--- config.mk ---
export PLATFORM = asap7
export DESIGN_NAME = alu_result_skid
export DESIGN_NICKNAME = d
export VERILOG_FILES = /design/src/rtl/alu_result_skid.sv
export SDC_FILE = /design/constraint.sdc
export NUM_CORES = 1
export LEC_CHECK = 0
export CAP_MARGIN = 20
export CORE_UTILIZATION = 47
export CORNER = TC
export CTS_CLUSTER_DIAMETER = 10
export DETAILED_ROUTE_END_ITERATION = 8
export DONT_BUFFER_PORTS = 1
export PLACE_DENSITY = 0.7
export SETUP_SLACK_MARGIN = 50.0
export SLEW_MARGIN = 20
export SYNTH_ARGS = -nofsm -noshare
export SYNTH_HDL_FRONTEND = slang
export SYNTH_SLANG_ARGS = --single-unit
--- constraint.sdc ---
# times in ps, capacitances in fF
create_clock -name clk -period 250 [get_ports clk]
set_input_delay 12.5 -clock clk [delete_from_list [all_inputs] [get_ports clk]]
set_output_delay 12.5 -clock clk [all_outputs]
set_load 0.5 [all_outputs]
--- src/rtl/alu_result_skid.sv ---
// EX->MEM boundary register: two-entry skid buffer with valid/ready on both sides.
// Optional stall counter enabled by defining ALU_SKID_STALLCNT_EN.
module alu_result_skid #(
  parameter int DATA_W = 32,
  parameter int RD_W   = 5
) (
  input  logic              clk,
  input  logic              reset_n,
  input  logic              flush,
  input  logic              in_valid,
  output logic              in_ready,
  input  logic [DATA_W-1:0] in_alu_result,
  input  logic              in_branch_en,
  input  logic [RD_W-1:0]   in_rd,
  input  logic              in_reg_write,
  input  logic              in_mem_read,
  input  logic              in_mem_write,
  output logic              out_valid,
  input  logic              out_ready,
  output logic [DATA_W-1:0] out_alu_result,
  output logic              out_branch_en,
  output logic [RD_W-1:0]   out_rd,
  output logic              out_reg_write,
  output logic              out_mem_read,
  output logic              out_mem_write,
  output logic [31:0]       stall_count
);

  localparam int PAY_W = DATA_W + RD_W + 4;

  typedef enum logic [1:0] {EMPTY, ONE, FULL} state_t;

  state_t           state_reg;
  logic [PAY_W-1:0] head_reg;
  logic [PAY_W-1:0] skid_reg;
  logic [PAY_W-1:0] in_payload;
  logic             push;
  logic             pop;

  assign in_payload = {in_alu_result, in_branch_en, in_rd,
                       in_reg_write, in_mem_read, in_mem_write};

  // in_ready depends only on the state register, never on out_ready
  assign in_ready  = (state_reg != FULL) & reset_n;
  assign out_valid = (state_reg != EMPTY);
  assign push      = in_valid & in_ready;
  assign pop       = out_valid & out_ready;

  assign {out_alu_result, out_branch_en, out_rd,
          out_reg_write, out_mem_read, out_mem_write} = head_reg;

  always_ff @(posedge clk or negedge reset_n) begin
    if (!reset_n) begin
      state_reg <= EMPTY;
      head_reg  <= '0;
      skid_reg  <= '0;
    end else if (flush) begin
      // Only validity is dropped; payload registers keep their contents
      state_reg <= EMPTY;
    end else begin
      case (state_reg)
        EMPTY: begin
          if (push) begin
            head_reg  <= in_payload;
            state_reg <= ONE;
          end
        end
        ONE: begin
          if (push && !pop) begin
            skid_reg  <= in_payload;
            state_reg <= FULL;
          end else if (!push && pop) begin
            state_reg <= EMPTY;
          end else if (push && pop) begin
            head_reg  <= in_payload;
          end
        end
        FULL: begin
          if (pop) begin
            head_reg  <= skid_reg;
            state_reg <= ONE;
          end
        end
        default: state_reg <= EMPTY;
      endcase
    end
  end

`ifdef ALU_SKID_STALLCNT_EN
  logic [31:0] stall_count_reg;

  // Free-running wrap at 2^32; flush deliberately leaves it alone
  always_ff @(posedge clk or negedge reset_n) begin
    if (!reset_n) begin
      stall_count_reg <= '0;
    end else if (out_valid && !out_ready) begin
      stall_count_reg <= stall_count_reg + 32'd1;
    end
  end

  assign stall_count = stall_count_reg;
`else
  assign stall_count = 32'h0;
`endif

endmodule

* After elaboration in Yosys (flattened, before gate mapping)
Index checks and enable logic that the tools add are counted.
** Cells by class
- Equal/unequal tests :: 11
- Multiplexer cells :: 12
- Bitwise gates (word level) :: 4
- Reduce and logical (&&, ||, !) cells :: 11
** Operators with widths (count)
- two-way mux 41 bit :: 5
- case mux 41 bit (3 select lines) :: 1
- inequality test 2 bit (second input constant) :: 6
- two-way mux 2 bit :: 5
- AND reduction 7 bit :: 1
- inequality test 3 bit (second input constant) :: 2
- case mux 2 bit (3 select lines) :: 1
- AND reduction 3 bit :: 2
- inequality test 4 bit (second input constant) :: 1
- AND 1 bit :: 3
- logical AND 1 bit :: 3
- nonzero test 3 bit :: 1
- == test 2 x 1 -> 1 bit (second input constant) :: 1
- == test 2 bit (second input constant) :: 1
- zero test 1 bit :: 2
- zero test 2 bit :: 1
- nonzero test 2 bit :: 1
- inverter 1 bit :: 1
** Word-level totals
- Register bits :: 84
- Input port bits :: 46
- Output and inout bits :: 75
- Logic and storage cells :: 41

* Longest topological paths before layout
Gate-level depths: netlist of the first run.
- Word-level depth :: 9
- Mapped depth :: 7
- Gate-level depth less buffers :: 4

* Worst setup path after synthesis of the first run
Ideal clock, no wire load.
- Path kind :: flip-flop to flip-flop
- Start :: register state_reg[0]
- End :: register head_reg[0]
- Library setup time :: 28.5 ps
- Data arrival time :: 209.2 ps
- Required time :: 221.5 ps
- Setup slack :: 12.3 ps
- Cell stages (with the launch flop) :: 8
- Buffers on the path :: 3
- Period minus slack after synthesis :: 237.7 ps
- Cells stage by stage :: DFFASRHQNx1 BUFx6f AND4x1 AO31x2 OAI21x1 BUFx6f BUFx12f AOI22x1
** Between the ends
- Cells in the longest elaborated chain, start to end :: 7
- Elaborated cells on any way between the ends :: 21
- Classes of those cells :: eq/ne (8); mux (1); bitwise (3); reduce/logical (9)
** Ends and longest elaborated chain
- from (decl) :: line 33 : state_t state_reg;
- from (signal assigned) :: line 54 : state_reg <= EMPTY;
- from (signal assigned) :: line 59 : state_reg <= EMPTY;
- from (signal assigned) :: line 65 : state_reg <= ONE;
- inequality test 2 bit :: line 44 : assign in_ready = (state_reg != FULL) & reset_n;
- AND 1 bit :: line 44
- AND 1 bit :: line 46 : assign push = in_valid & in_ready;
- zero test 1 bit :: line 72 : end else if (!push && pop) begin
- logical AND 1 bit :: line 72
- inequality test 2 bit (no source line)
- AND reduction 7 bit (no source line)
- to (signal assigned) :: line 64 : head_reg <= in_payload;
- to (signal assigned) :: line 75 : head_reg <= in_payload;
- to (signal assigned) :: line 80 : head_reg <= skid_reg;
- to (decl) :: line 34 : logic [PAY_W-1:0] head_reg;
Several ways; a longest one is shown, not always the timed one.
A chain may end at the register's enable or synchronous reset.

* Worst setup path in the final report of the first run
- Start :: register state_reg[0]
- End :: register skid_reg[34]
** Between the ends
- Cells in the longest elaborated chain, start to end :: 5
- Elaborated cells on any way between the ends :: 9
- Classes of those cells :: eq/ne (2); bitwise (3); reduce/logical (4)
** Ends and longest elaborated chain
- inequality test 2 bit or nonzero test 2 bit (tied branches) :: line 44, 45
- AND 1 bit (on tied branches) :: line 44, 47
- AND 1 bit or zero test 1 bit (tied branches) :: line 46, 69
- logical AND 1 bit :: line 69 : if (push && !pop) begin
- AND reduction 3 bit (no source line) *
- to (signal assigned) :: line 70 : skid_reg <= in_payload;
- to (decl) :: line 35 : logic [PAY_W-1:0] skid_reg;
Every way passes the cells marked *; elsewhere a longest branch is shown, timed or not.

==> metrics.md, run 1 <==
| Metric | Value |
|---|---|
| Status | `complete, but fails checks` |
| Failing checks | `setup timing` |
| Layout cell share with drive strength beyond 1 | `41.0%` |
| Die extent in x | `13.8 µm` |
| M3 usage | `18.6%` |
| # diodes | `0` |
| First-pass GRT wire length | `2310 µm` |
| Final period util | `101%` |
| Via count | `5055` |
| Largest net degree at the start of global routing | `85` |
| Mapped Cells | `421` |
| Seq pwr share | `50.9%` |
| Initial Utilization | `48.1%` |
| Final Worst Setup Slack | `-2.26 ps` |
| Register-to-Register Path Depth | `8` |
| CTS Root Cell | `BUFx4` |
| Top Usage Layer GRT | `M2` |
| I/O pins | `121` |
| Skew-Pair Late Insertion Delay | `64 ps` |
| Crit Path Max Fanout | `7` |
| Pleak | `68.6 nW` |
| IO Port Bufs | `0` |
| CTS H-tree depth | `3` |
| CTS Buffer Depth | `2` |
| Total Nets Final | `717` |
| Cell variety after synth | `23` |
| Routed length per placed instance | `2.03 µm` |
| Setup violators final | `23` |
| Slew headroom | `53.9%` |
| TritonCTS clock tree | `built` |
| Clock sinks | `84` |
| PD cells | `12900 mW/mm²` |
| All-Layer GR Usage | `9.39%` |
| Critical Path AT | `311 ps` |
| Final wirelength | `1550 µm` |
| TNS Setup | `-23.2 ps` |
| FP Rows | `43` |
| Mapped cell area | `65.8 µm²` |
| Sw frac | `30.1%` |
| Die area | `191 µm²` |
| Maximum vdd drop | `0.00541 V` |
| R2R Setup Slk | `-2 ps` |
| Maxcap violations | `0` |
| Setup Crit Path Kind | `reg2reg` |
| Commonest non-fill, non-tap cell in the layout | `BUFx2` |
| Worst R2R End | `skid_reg[34]$_DFFE_PN0P_` |
| Non-Filler Instances | `761` |
| GP Congestion | `0.520` |
| Worst Path Required | `309 ps` |
| Fmax | `3960 MHz` |
| Placed insts | `573` |
| DRC Markers | `0` |
| Final-report max-slew violation count | `0` |
| TritonCTS buffer count | `9` |
| Reg-to-Reg Start | `state_reg[0]$_DFFE_PN0P_` |
| Yosys reg bits | `84` |
| Most frequent cells in the layout | `BUFx2 (145), DFFASRHQNx1 (84), TIEHIx1 (84)` |
| Part of the Yosys area used for sequential elements | `48.4%` |
| Unrepaired setup endpoints after global routing | `yes` |
| Vias per inst | `6.64` |
| Drt pass-1 iters | `4` |
| Remaining global-route overflow | `0` |
| Clock skew after layout | `4.04 ps` |
| P&R area growth vs syn | `33.7%` |
| Comb pwr share | `26.2%` |
| Yosys warns | `1` |
| Die height | `13.8 µm` |
| Total power | `1.13 mW` |
| Reg clk slew, reported paths | `25 ps` |
| Fin. Hold Viols | `0` |
| Post-DP Area | `68.6 µm²` |
| GR Util M4 | `3.28%` |
| M2 global-route usage | `20.7%` |
| Routed Antenna Nets | `0` |
| Post-DP HPWL | `865 µm` |
| Vias in the first global route | `4666` |
| Pin slew with the least headroom to its limit | `148 ps` |
| Endpoint class of the critical path | `flop` |
| Net Sw Power | `341 µW` |
| Syn_area_per_cell | `0.156 µm²` |
| Period minus WS final | `252 ps` |
| Hold crit path type | `in2async` |
| Internal Power | `792 µW` |
| Iter 0 DRT Violations | `120` |
| Clk network pwr share | `22.9%` |
| Startpoint Class | `flop` |
| Core area | `137 µm²` |
| Post-route cell area | `87.9 µm²` |
[power groups by stage]
stage / combinational (mW) / clock (mW) / sequential (mW)
4_1_cts: 0.271 / 0.262 / 0.568
3_3_place_gp: 0.214 / 0 / 0.577
2_1_floorplan: 0.219 / 0 / 0.569
5_1_grt: 0.315 / 0.275 / 0.582
3_5_place_dp: 0.217 / 0 / 0.579
6_report: 0.297 / 0.260 / 0.576
[routing by layer]
metal	wire length (µm)	share of wire, %
M4	192	12
M3	755	49
M6	0	0
M2	529	34
M5	71	4.6
M7	0	0
[how the worst max path moves through the flow]
stage | start | slack (ps) | to | cells past startpoint
floorplan | state_reg[0]$_DFFE_PN0P_ | 12 | head_reg[0]$_DFFE_PN0P_ | 7
global placement | state_reg[0]$_DFFE_PN0P_ | 8 | head_reg[21]$_DFFE_PN0P_ | 5
detailed placement | state_reg[0]$_DFFE_PN0P_ | 7 | head_reg[21]$_DFFE_PN0P_ | 5
CTS | state_reg[0]$_DFFE_PN0P_ | 4 | head_reg[30]$_DFFE_PN0P_ | 6
global route | state_reg[0]$_DFFE_PN0P_ | -9 | skid_reg[34]$_DFFE_PN0P_ | 8
finish | state_reg[0]$_DFFE_PN0P_ | -2 | skid_reg[34]$_DFFE_PN0P_ | 8
[stage by stage]
stage	setup slack [ps]	hold slack (ps)	utilization, %
5_1_grt	-9.32	-0.940	64.3
4_1_cts	4.46	-31.9	59.7
2_1_floorplan	12.4	-8.66	-
3_5_place_dp	6.53	-6.73	50.2
6_report	-2.26	2.71	64.3
3_3_place_gp	8.23	-7.07	50.2
[cells in the mapped netlist]
master | number | share of area, %
AND2x2 | 2 | 0.27
BUFx3 | 1 | 0.13
DFFASRHQNx1 | 84 | 48
TIEHIx1 | 1 | 0.067
TIELOx1 | 1 | 0.067
NAND2x1 | 2 | 0.27
OR2x2 | 1 | 0.13
NOR2x1 | 42 | 5.6
OAI21x1 | 42 | 7.5
AND5x2 | 1 | 0.44
AO31x2 | 1 | 0.35
AND4x1 | 3 | 0.47
BUFx6f | 8 | 1.8
BUFx12f | 8 | 3.2
INVx2 | 1 | 0.089
AND3x1 | 1 | 0.13
INVx1 | 43 | 2.9
OA21x2 | 2 | 0.31
AOI211x1 | 1 | 0.27
AOI22x1 | 41 | 9.1
AO21x1 | 42 | 5.6
OA211x2 | 41 | 7.3
BUFx2 | 52 | 5.8
[cells by family (layout without fill, tap and decap cells)]
group | count (synthesis) | in the layout | synth area share [%]
compound gates | 170 | 170 | 30.3
buf+inv | 113 | 253 | 13.8
flops | 84 | 84 | 48.4
simple gates | 52 | 52 | 7.29
other cells | 2 | 116 | 0.133
[cell type report]
type	count	area [µm²]
Sequential cell	84	31.8
Inverter	44	2.04
Clock buffer	15	1.82
Timing Repair Buffer	194	18.8
Tap cell	86	2.51
Multi-Input combinational cell	222	25.9
Tie cell	116	5.07
Fill cell	711	48.8
[timing repair]
item / CTS / global route
hold buffers: 122 / 23
setup buffers: 6 / 7
gates cloned: 6 / 9
endpoints found under the hold margin: 168 / 22
pin swaps: 1 / 5
endpoints found under the setup margin: 86 / 86
[worst max-delay path, cell delays in order, from the launching register on]
cell	delay (ps)
DFFASRHQNx1	65
BUFx3	27
BUFx6f	19
INVx6	9
AND5x2	39
BUFx6f	30
BUFx12f	22
NOR2x1	10
AO21x1	23
Note: power is estimated with default switching activity, not from simulation.
==> inputs of run 2 (changes only) <==
==> constraint.sdc (replaced) <==
# times in ps, capacitances in fF
create_clock -name clk -period 240 [get_ports clk]
set_input_delay 12 -clock clk [delete_from_list [all_inputs] [get_ports clk]]
set_output_delay 12 -clock clk [all_outputs]
set_load 0.5 [all_outputs]
==> run 2 against run 1 <==
The flow still finishes with violations (setup timing). Count of clock-buffer cells in the layout is 4 lower. Clock skew fell by 0.056 ps. First-iteration DRC count grew 12%. Sequential power up 3.6%. Final cell count fell by 1.8%. Routed wire length decreased by 0.71%. Worst setup slack worse by 7.2 ps. Critical path depth shrank 1. Global-route usage hardly changed. Via count down 2.2%. Largest cell class unchanged. Largest power group unchanged.
==> metrics.md, run 2 (synthesized netlist as in run 1, its figures left out) <==
| Metric | Value |
|---|---|
| TritonCTS buffer count | `9 (unchanged)` |
| Unrepaired setup endpoints after global routing | `yes` |
| Vias in the first global route | `4607 (-1.3%)` |
| Die extent in x | `13.8 µm (unchanged)` |
| CTS Root Cell | `BUFx4` |
| Crit Path Max Fanout | `6 (-1)` |
| TritonCTS clock tree | `built` |
| GP Congestion | `0.530 (+1.9%)` |
| Core area | `137 µm² (unchanged)` |
| Initial Utilization | `48.1% (unchanged)` |
| Maxcap violations | `0 (unchanged)` |
| I/O pins | `121 (unchanged)` |
| Startpoint Class | `flop` |
| Commonest non-fill, non-tap cell in the layout | `BUFx2` |
| Internal Power | `777 µW (-1.9%)` |
| Setup violators final | `69 (+200%)` |
| Final Worst Setup Slack | `-9.49 ps (-7.23 ps)` |
| Critical Path AT | `308 ps (-3 ps)` |
| Min-Delay Startpoint | `in_alu_result[22]` |
| Period minus WS final | `249 ps (-2.77 ps)` |
| DP Worst Slack | `-4.94 ps (-11.5 ps)` |
| PD cells | `13000 mW/mm² (+0.88%)` |
| Remaining global-route overflow | `0 (unchanged)` |
| Clk network pwr share | `19.8% (-3.1 points)` |
| Clock sinks | `84 (unchanged)` |
| Status | `complete, but fails checks` |
| Routed length per placed instance | `2.06 µm (+1.2%)` |
| P&R area growth vs syn | `31.8%` |
| Fmax | `4010 MHz (+1.1%)` |
| Post-DP HPWL | `876 µm (+1.2%)` |
| Slowest-stage cell, CP | `DFFASRHQNx1` |
| All-Layer GR Usage | `9.42% (+0.029 points)` |
| First-pass GRT wire length | `2310 µm (+0.30%)` |
| M3 WL | `772 µm (+2.3%)` |
| Reg-to-Reg Start | `state_reg[0]$_DFFE_PN0P_` |
| Layout cell share with drive strength beyond 1 | `38.7% (-2.3 points)` |
| Clock skew after layout | `3.98 ps (-0.0563 ps)` |
| Die height | `13.8 µm (unchanged)` |
| Final hold slack | `2.65 ps (-0.0583 ps)` |
| Hold crit path type | `in2reg` |
| CTS H-tree depth | `3 (unchanged)` |
| # diodes | `0 (unchanged)` |
| Worst-path cell chain | `BUFx3 -> INVx5 -> AND5x2 -> BUFx6f -> BUFx16f -> NOR2x2 -> AO21x1` |
| Maximum vdd drop | `0.00509 V (-6.0%)` |
| Die area | `191 µm² (unchanged)` |
| Drt pass-1 iters | `3 (-1)` |
| Endpoint class of the critical path | `flop` |
| Comb pwr share | `27.3% (+1.1 points)` |
| CP startpoint | `state_reg[0]$_DFFE_PN0P_` |
| Reg clk slew, reported paths | `24 ps (about the same)` |
| DRC Markers | `0 (unchanged)` |
| Iter 0 DRT Violations | `134 (+12%)` |
| Final period util | `104% (+3.0 points)` |
| Total Nets Final | `705 (-1.7%)` |
| CP max stage delay | `69 ps (+4 ps)` |
| Via count | `4945 (-2.2%)` |
| Largest net degree at the start of global routing | `85 (unchanged)` |
| FP Rows | `43 (unchanged)` |
| Final wirelength | `1540 µm (-0.71%)` |
| Net Sw Power | `350 µW (+2.6%)` |
| Final-report max-slew violation count | `0 (unchanged)` |
| Most frequent cells in the layout | `BUFx2 (137), DFFASRHQNx1 (84), TIEHIx1 (84)` |
| M2 Wirelength | `519 µm (-1.9%)` |
| Detail Route M4 WL | `170 µm (-11%)` |
| Pleak | `67.6 nW (-1.3%)` |
| Sw frac | `31.1% (+0.95 points)` |
| Skew-Pair Late Insertion Delay | `63 ps (about the same)` |
| Routed Antenna Nets | `0 (unchanged)` |
| Worst Path Required | `299 ps (-10 ps)` |
| Seq pwr share | `52.9% (+2.0 points)` |
| Failing checks | `setup timing` |
| Post-layout util | `63.4% (-0.92 points)` |
| Vias per inst | `6.62 (-0.34%)` |
| CTS Buffer Depth | `2 (unchanged)` |
| Slew headroom | `53.2% (-0.64 points)` |
| IO Port Bufs | `0 (unchanged)` |
| Fin. Hold Viols | `0 (unchanged)` |
| Pin slew with the least headroom to its limit | `150 ps (+2.06 ps)` |
| Setup Crit Path Kind | `reg2reg` |
==> run 2: cell types whose count changed in the layout (fill, tap and decap cells not counted), sizes merged <==
cell,previous run,this run
INV,44,46
BUF,209,193
==> run 2: worst paths after layout <==
| kind | end | slack (ps) | depth (start not counted) |
|---|---|---|---|
| worst max-delay path | skid_reg[33]$_DFFE_PN0P_ | -9 | 7 |
| worst min-delay path | skid_reg[31]$_DFFE_PN0P_ | 3 | 4 |
| worst max register to register | skid_reg[33]$_DFFE_PN0P_ | -9 | 7 |
| worst min register to register | head_reg[20]$_DFFE_PN0P_ | 56 | 1 |
| max in group asynchronous | head_reg[7]$_DFFE_PN0P_ | 178 | 3 |
| min in group asynchronous | skid_reg[31]$_DFFE_PN0P_ | 5 | 3 |
==> run 2: what timing repair did <==
| action | CTS | global route |
|---|---|---|
| endpoints found under the hold margin | 168 | 15 |
| setup endpoints to repair | 86 | 86 |
| pin swaps | 1 | 6 |
| hold buffers | 120 | 18 |
| cloned | 3 | 8 |
| setup buffers | 4 | 9 |
==> run 2: per-layer routing <==
metal	global-route usage, %	up-vias	share of wire, %
M4	3.57	73	11
M3	19.3	364	50
M7	0	-	0
M5	3.59	0	4.9
M1	-	1772	-
M2	19.8	2736	34
M6	0	0	0
==> run 2: power by group through the flow <==
stage	clock network, mW	registers [mW]	logic [mW]
after floorplan	0	0.592	0.229
after global placement	0	0.600	0.228
after detailed placement	0	0.603	0.231
after CTS	0.228	0.591	0.291
after global routing	0.238	0.603	0.326
final	0.223	0.597	0.307
==> run 2: area by class of cell <==
type	count	area, µm²
tap	86	2.51
tie	116	5.07
inverter	44	2.00
clock inverter	2	0.146
timing repair buffer	182	18.5
sequential	84	31.8
clock buffer	11	1.20
multi-input combinational	222	25.4
fill	699	50.0
==> run 2: metrics by stage <==
| stage | cell area [µm²] | TNS [ps] | power, mW | cells |
|---|---|---|---|---|
| 6_report | 86.7 | -363 | 1.13 | 747 |
| 5_1_grt | 86.7 | -757 | 1.17 | 747 |
| 4_1_cts | 81.8 | -63.7 | 1.11 | 712 |
| 3_5_place_dp | 69.5 | -71.2 | 0.834 | 572 |
| 3_3_place_gp | 69.5 | -31.5 | 0.828 | 572 |
| 2_1_floorplan | 71.5 | 0 | 0.821 | 535 |
==> run 2: worst max-delay path, delay by kind of cell (launching register included) <==
family,cells,cell delay (ps)
flops,1,69
simple gates,2,55
compound gates,1,23
buf+inv,4,93
==> inputs of run 3 (changes only) <==
==> constraint.sdc (replaced) <==
# times in ps, capacitances in fF
create_clock -name clk -period 280 [get_ports clk]
set_input_delay 14 -clock clk [delete_from_list [all_inputs] [get_ports clk]]
set_output_delay 14 -clock clk [all_outputs]
set_load 0.5 [all_outputs]
==> run 3 against run 2 <==
The flow now finishes without violations. Highest routed layer unchanged. Global-route usage increased by 0.49 points. Core utilization is 2.2 points higher. Non-clock buffer count grew 9. Worst hold slack barely moved. Clock skew up 0.35 ps. Routed wire length is 4.9% higher. Largest cell class unchanged. Largest power group unchanged. Maximum frequency shrank 3.7%. First-iteration DRC count shrank 1.5%. Via count is 3.2% higher. Critical endpoint is now head_reg[25]$_DFFE_PN0P_. Count of clock-buffer cells in the layout increased by 4.
==> metrics.md, run 3 (synthesized netlist as in run 1, its figures left out) <==
| Metric | Value |
|---|---|
| Status | `completed` |
| Drt pass-1 iters | `3 (unchanged)` |
| Worst Path Required | `325 ps (+27 ps)` |
| P&R area growth vs syn | `36.3%` |
| IO Port Bufs | `0 (unchanged)` |
| Vias in the first global route | `4837 (+5.0%)` |
| Non-Filler Instances | `759 (+1.6%)` |
| Register-to-Register Path Depth | `7 (unchanged)` |
| Vias per inst | `6.72 (+1.6%)` |
| TritonCTS buffer count | `9 (unchanged)` |
| Final wirelength | `1610 µm (+4.9%)` |
| First-pass GRT wire length | `2420 µm (+4.7%)` |
| TNS Setup | `0 ps (+363 ps)` |
| Die extent in x | `13.8 µm (unchanged)` |
| Commonest non-fill, non-tap cell in the layout | `BUFx2` |
| Layout cell share with drive strength beyond 1 | `44.1% (+5.4 points)` |
| Total Nets Final | `714 (+1.3%)` |
| Routed length per placed instance | `2.12 µm (+3.2%)` |
| Skew-Pair Late Insertion Delay | `65 ps (about the same)` |
| Setup Crit Path Kind | `reg2reg` |
| Startpoint Class | `flop` |
| Endpoint class of the critical path | `flop` |
| Pleak | `70.5 nW (+4.2%)` |
| FP Rows | `43 (unchanged)` |
| Final period util | `92.5% (-11 points)` |
| Placed insts | `567 (-0.87%)` |
| Slew headroom | `60.5% (+7.2 points)` |
| All-Layer GR Usage | `9.91% (+0.49 points)` |
| Largest net degree at the start of global routing | `85 (unchanged)` |
| Hold crit path type | `in2async` |
| GP Congestion | `0.531 (about the same)` |
| Most frequent cells in the layout | `BUFx2 (143), DFFASRHQNx1 (84), TIEHIx1 (84)` |
| Reg clk slew, reported paths | `27 ps (+3 ps)` |
| Clock skew after layout | `4.33 ps (+0.348 ps)` |
| Die height | `13.8 µm (unchanged)` |
| Clock sinks | `84 (unchanged)` |
| PD cells | `11900 mW/mm² (-8.6%)` |
| I/O pins | `121 (unchanged)` |
| Maximum vdd drop | `0.00644 V (+27%)` |
| Maxcap violations | `0 (unchanged)` |
| Remaining global-route overflow | `0 (unchanged)` |
| Routed Antenna Nets | `0 (unchanged)` |
| Core area | `137 µm² (unchanged)` |
| CTS H-tree depth | `3 (unchanged)` |
| Iter 0 DRT Violations | `132 (-1.5%)` |
| Post-route cell area | `89.6 µm² (+3.4%)` |
| Pin slew with the least headroom to its limit | `127 ps (-23.2 ps)` |
| # diodes | `0 (unchanged)` |
| CTS Root Cell | `BUFx4` |
| Post-DP HPWL | `859 µm (-1.9%)` |
| Crit Path Max Fanout | `16 (+10)` |
| Via count | `5104 (+3.2%)` |
| TritonCTS clock tree | `built` |
| Die area | `191 µm² (unchanged)` |
| Critical Path AT | `305 ps (-4 ps)` |
| CTS Buffer Depth | `2 (unchanged)` |
| Unrepaired setup endpoints after global routing | `yes` |
| Period minus WS final | `259 ps (+9.61 ps)` |
| Setup violators final | `0 (-100%)` |
| Final-report max-slew violation count | `0 (unchanged)` |
| DRC Markers | `0 (unchanged)` |
| Post-DP Area | `67.9 µm² (-2.3%)` |
| Fin. Hold Viols | `0 (unchanged)` |
| Fmax | `3860 MHz (-3.7%)` |
| Initial Utilization | `48.1% (unchanged)` |
[run 3: cell types whose count changed in the layout (fill, tap and decap cells not counted), moves of 3 or more]
cell and change:
BUFx12f +11, BUFx16f -3, BUFx2 +6, BUFx24 -3
BUFx4f +3, BUFx6f -9, BUFx8 +3, NOR2x1 -31
NOR2x2 +31
[run 3: layout make-up]
class | instances | area, µm²
Clock buffer | 15 | 2.06
Clock inverter | 1 | 0.0875
Fill cell | 629 | 47.0
Inverter | 44 | 2.00
Multi-Input combinational cell | 222 | 27.2
Sequential cell | 84 | 31.8
Tap cell | 86 | 2.51
Tie cell | 116 | 5.07
Timing Repair Buffer | 191 | 18.9
[run 3: worst paths after layout]
path	end	start	slack, ps
hold reg to reg	head_reg[14]$_DFFE_PN0P_	head_reg[14]$_DFFE_PN0P_	56
setup reg to reg	head_reg[25]$_DFFE_PN0P_	state_reg[1]$_DFFE_PN0P_	21
min in group clk	skid_reg[12]$_DFFE_PN0P_	in_alu_result[3]	4
setup / recovery	head_reg[25]$_DFFE_PN0P_	state_reg[1]$_DFFE_PN0P_	21
hold / removal	skid_reg[6]$_DFFE_PN0P_	reset_n	3
max in group asynchronous	skid_reg[21]$_DFFE_PN0P_	reset_n	232
[run 3: per-stage QoR]
step / setup slack (ps) / utilization (%) / hold slack, ps / total power, mW
2_1_floorplan: 42.3 / - / -7.16 / 0.703
3_3_place_gp: 21.6 / 49.7 / -5.49 / 0.704
3_5_place_dp: 17.2 / 49.7 / -5.58 / 0.709
4_1_cts: 25.3 / 61.4 / -31.8 / 1.03
5_1_grt: 11.6 / 65.6 / -1.42 / 1.10
6_report: 20.9 / 65.6 / 2.64 / 1.07
[run 3: metal layers]
layer	global-route usage, %	vias to the layer above	wire length (µm)
M4	2.74	80	181
M2	21.7	2813	562
M3	20.0	418	792
M5	4.19	0	76
M7	0	-	0
M6	0	0	0
M1	-	1793	-
[run 3: repair_timing]
item,4_1_cts,5_1_grt
gates cloned,10,7
hold buffers,122,23
pin swaps,1,15
hold endpoints to repair,168,21
setup buffers,6,8
endpoints found under the setup margin,84,85
[run 3: worst max-delay path, stage by stage, from the launching register on]
cell,delay (ps)
DFFASRHQNx1,74
BUFx3,27
INVx3,9
AO31x2,22
BUFx3,19
OR2x6,35
BUFx12f,26
AOI22x1,18
[run 3: power breakdown]
part	leakage [nW]	switching, mW	internal, mW	total (mW)
combinational	51.8	0.122	0.157	0.280
clock	2.81	0.121	0.140	0.260
sequential	15.9	0.0816	0.444	0.526
total	70.5	0.325	0.741	1.07
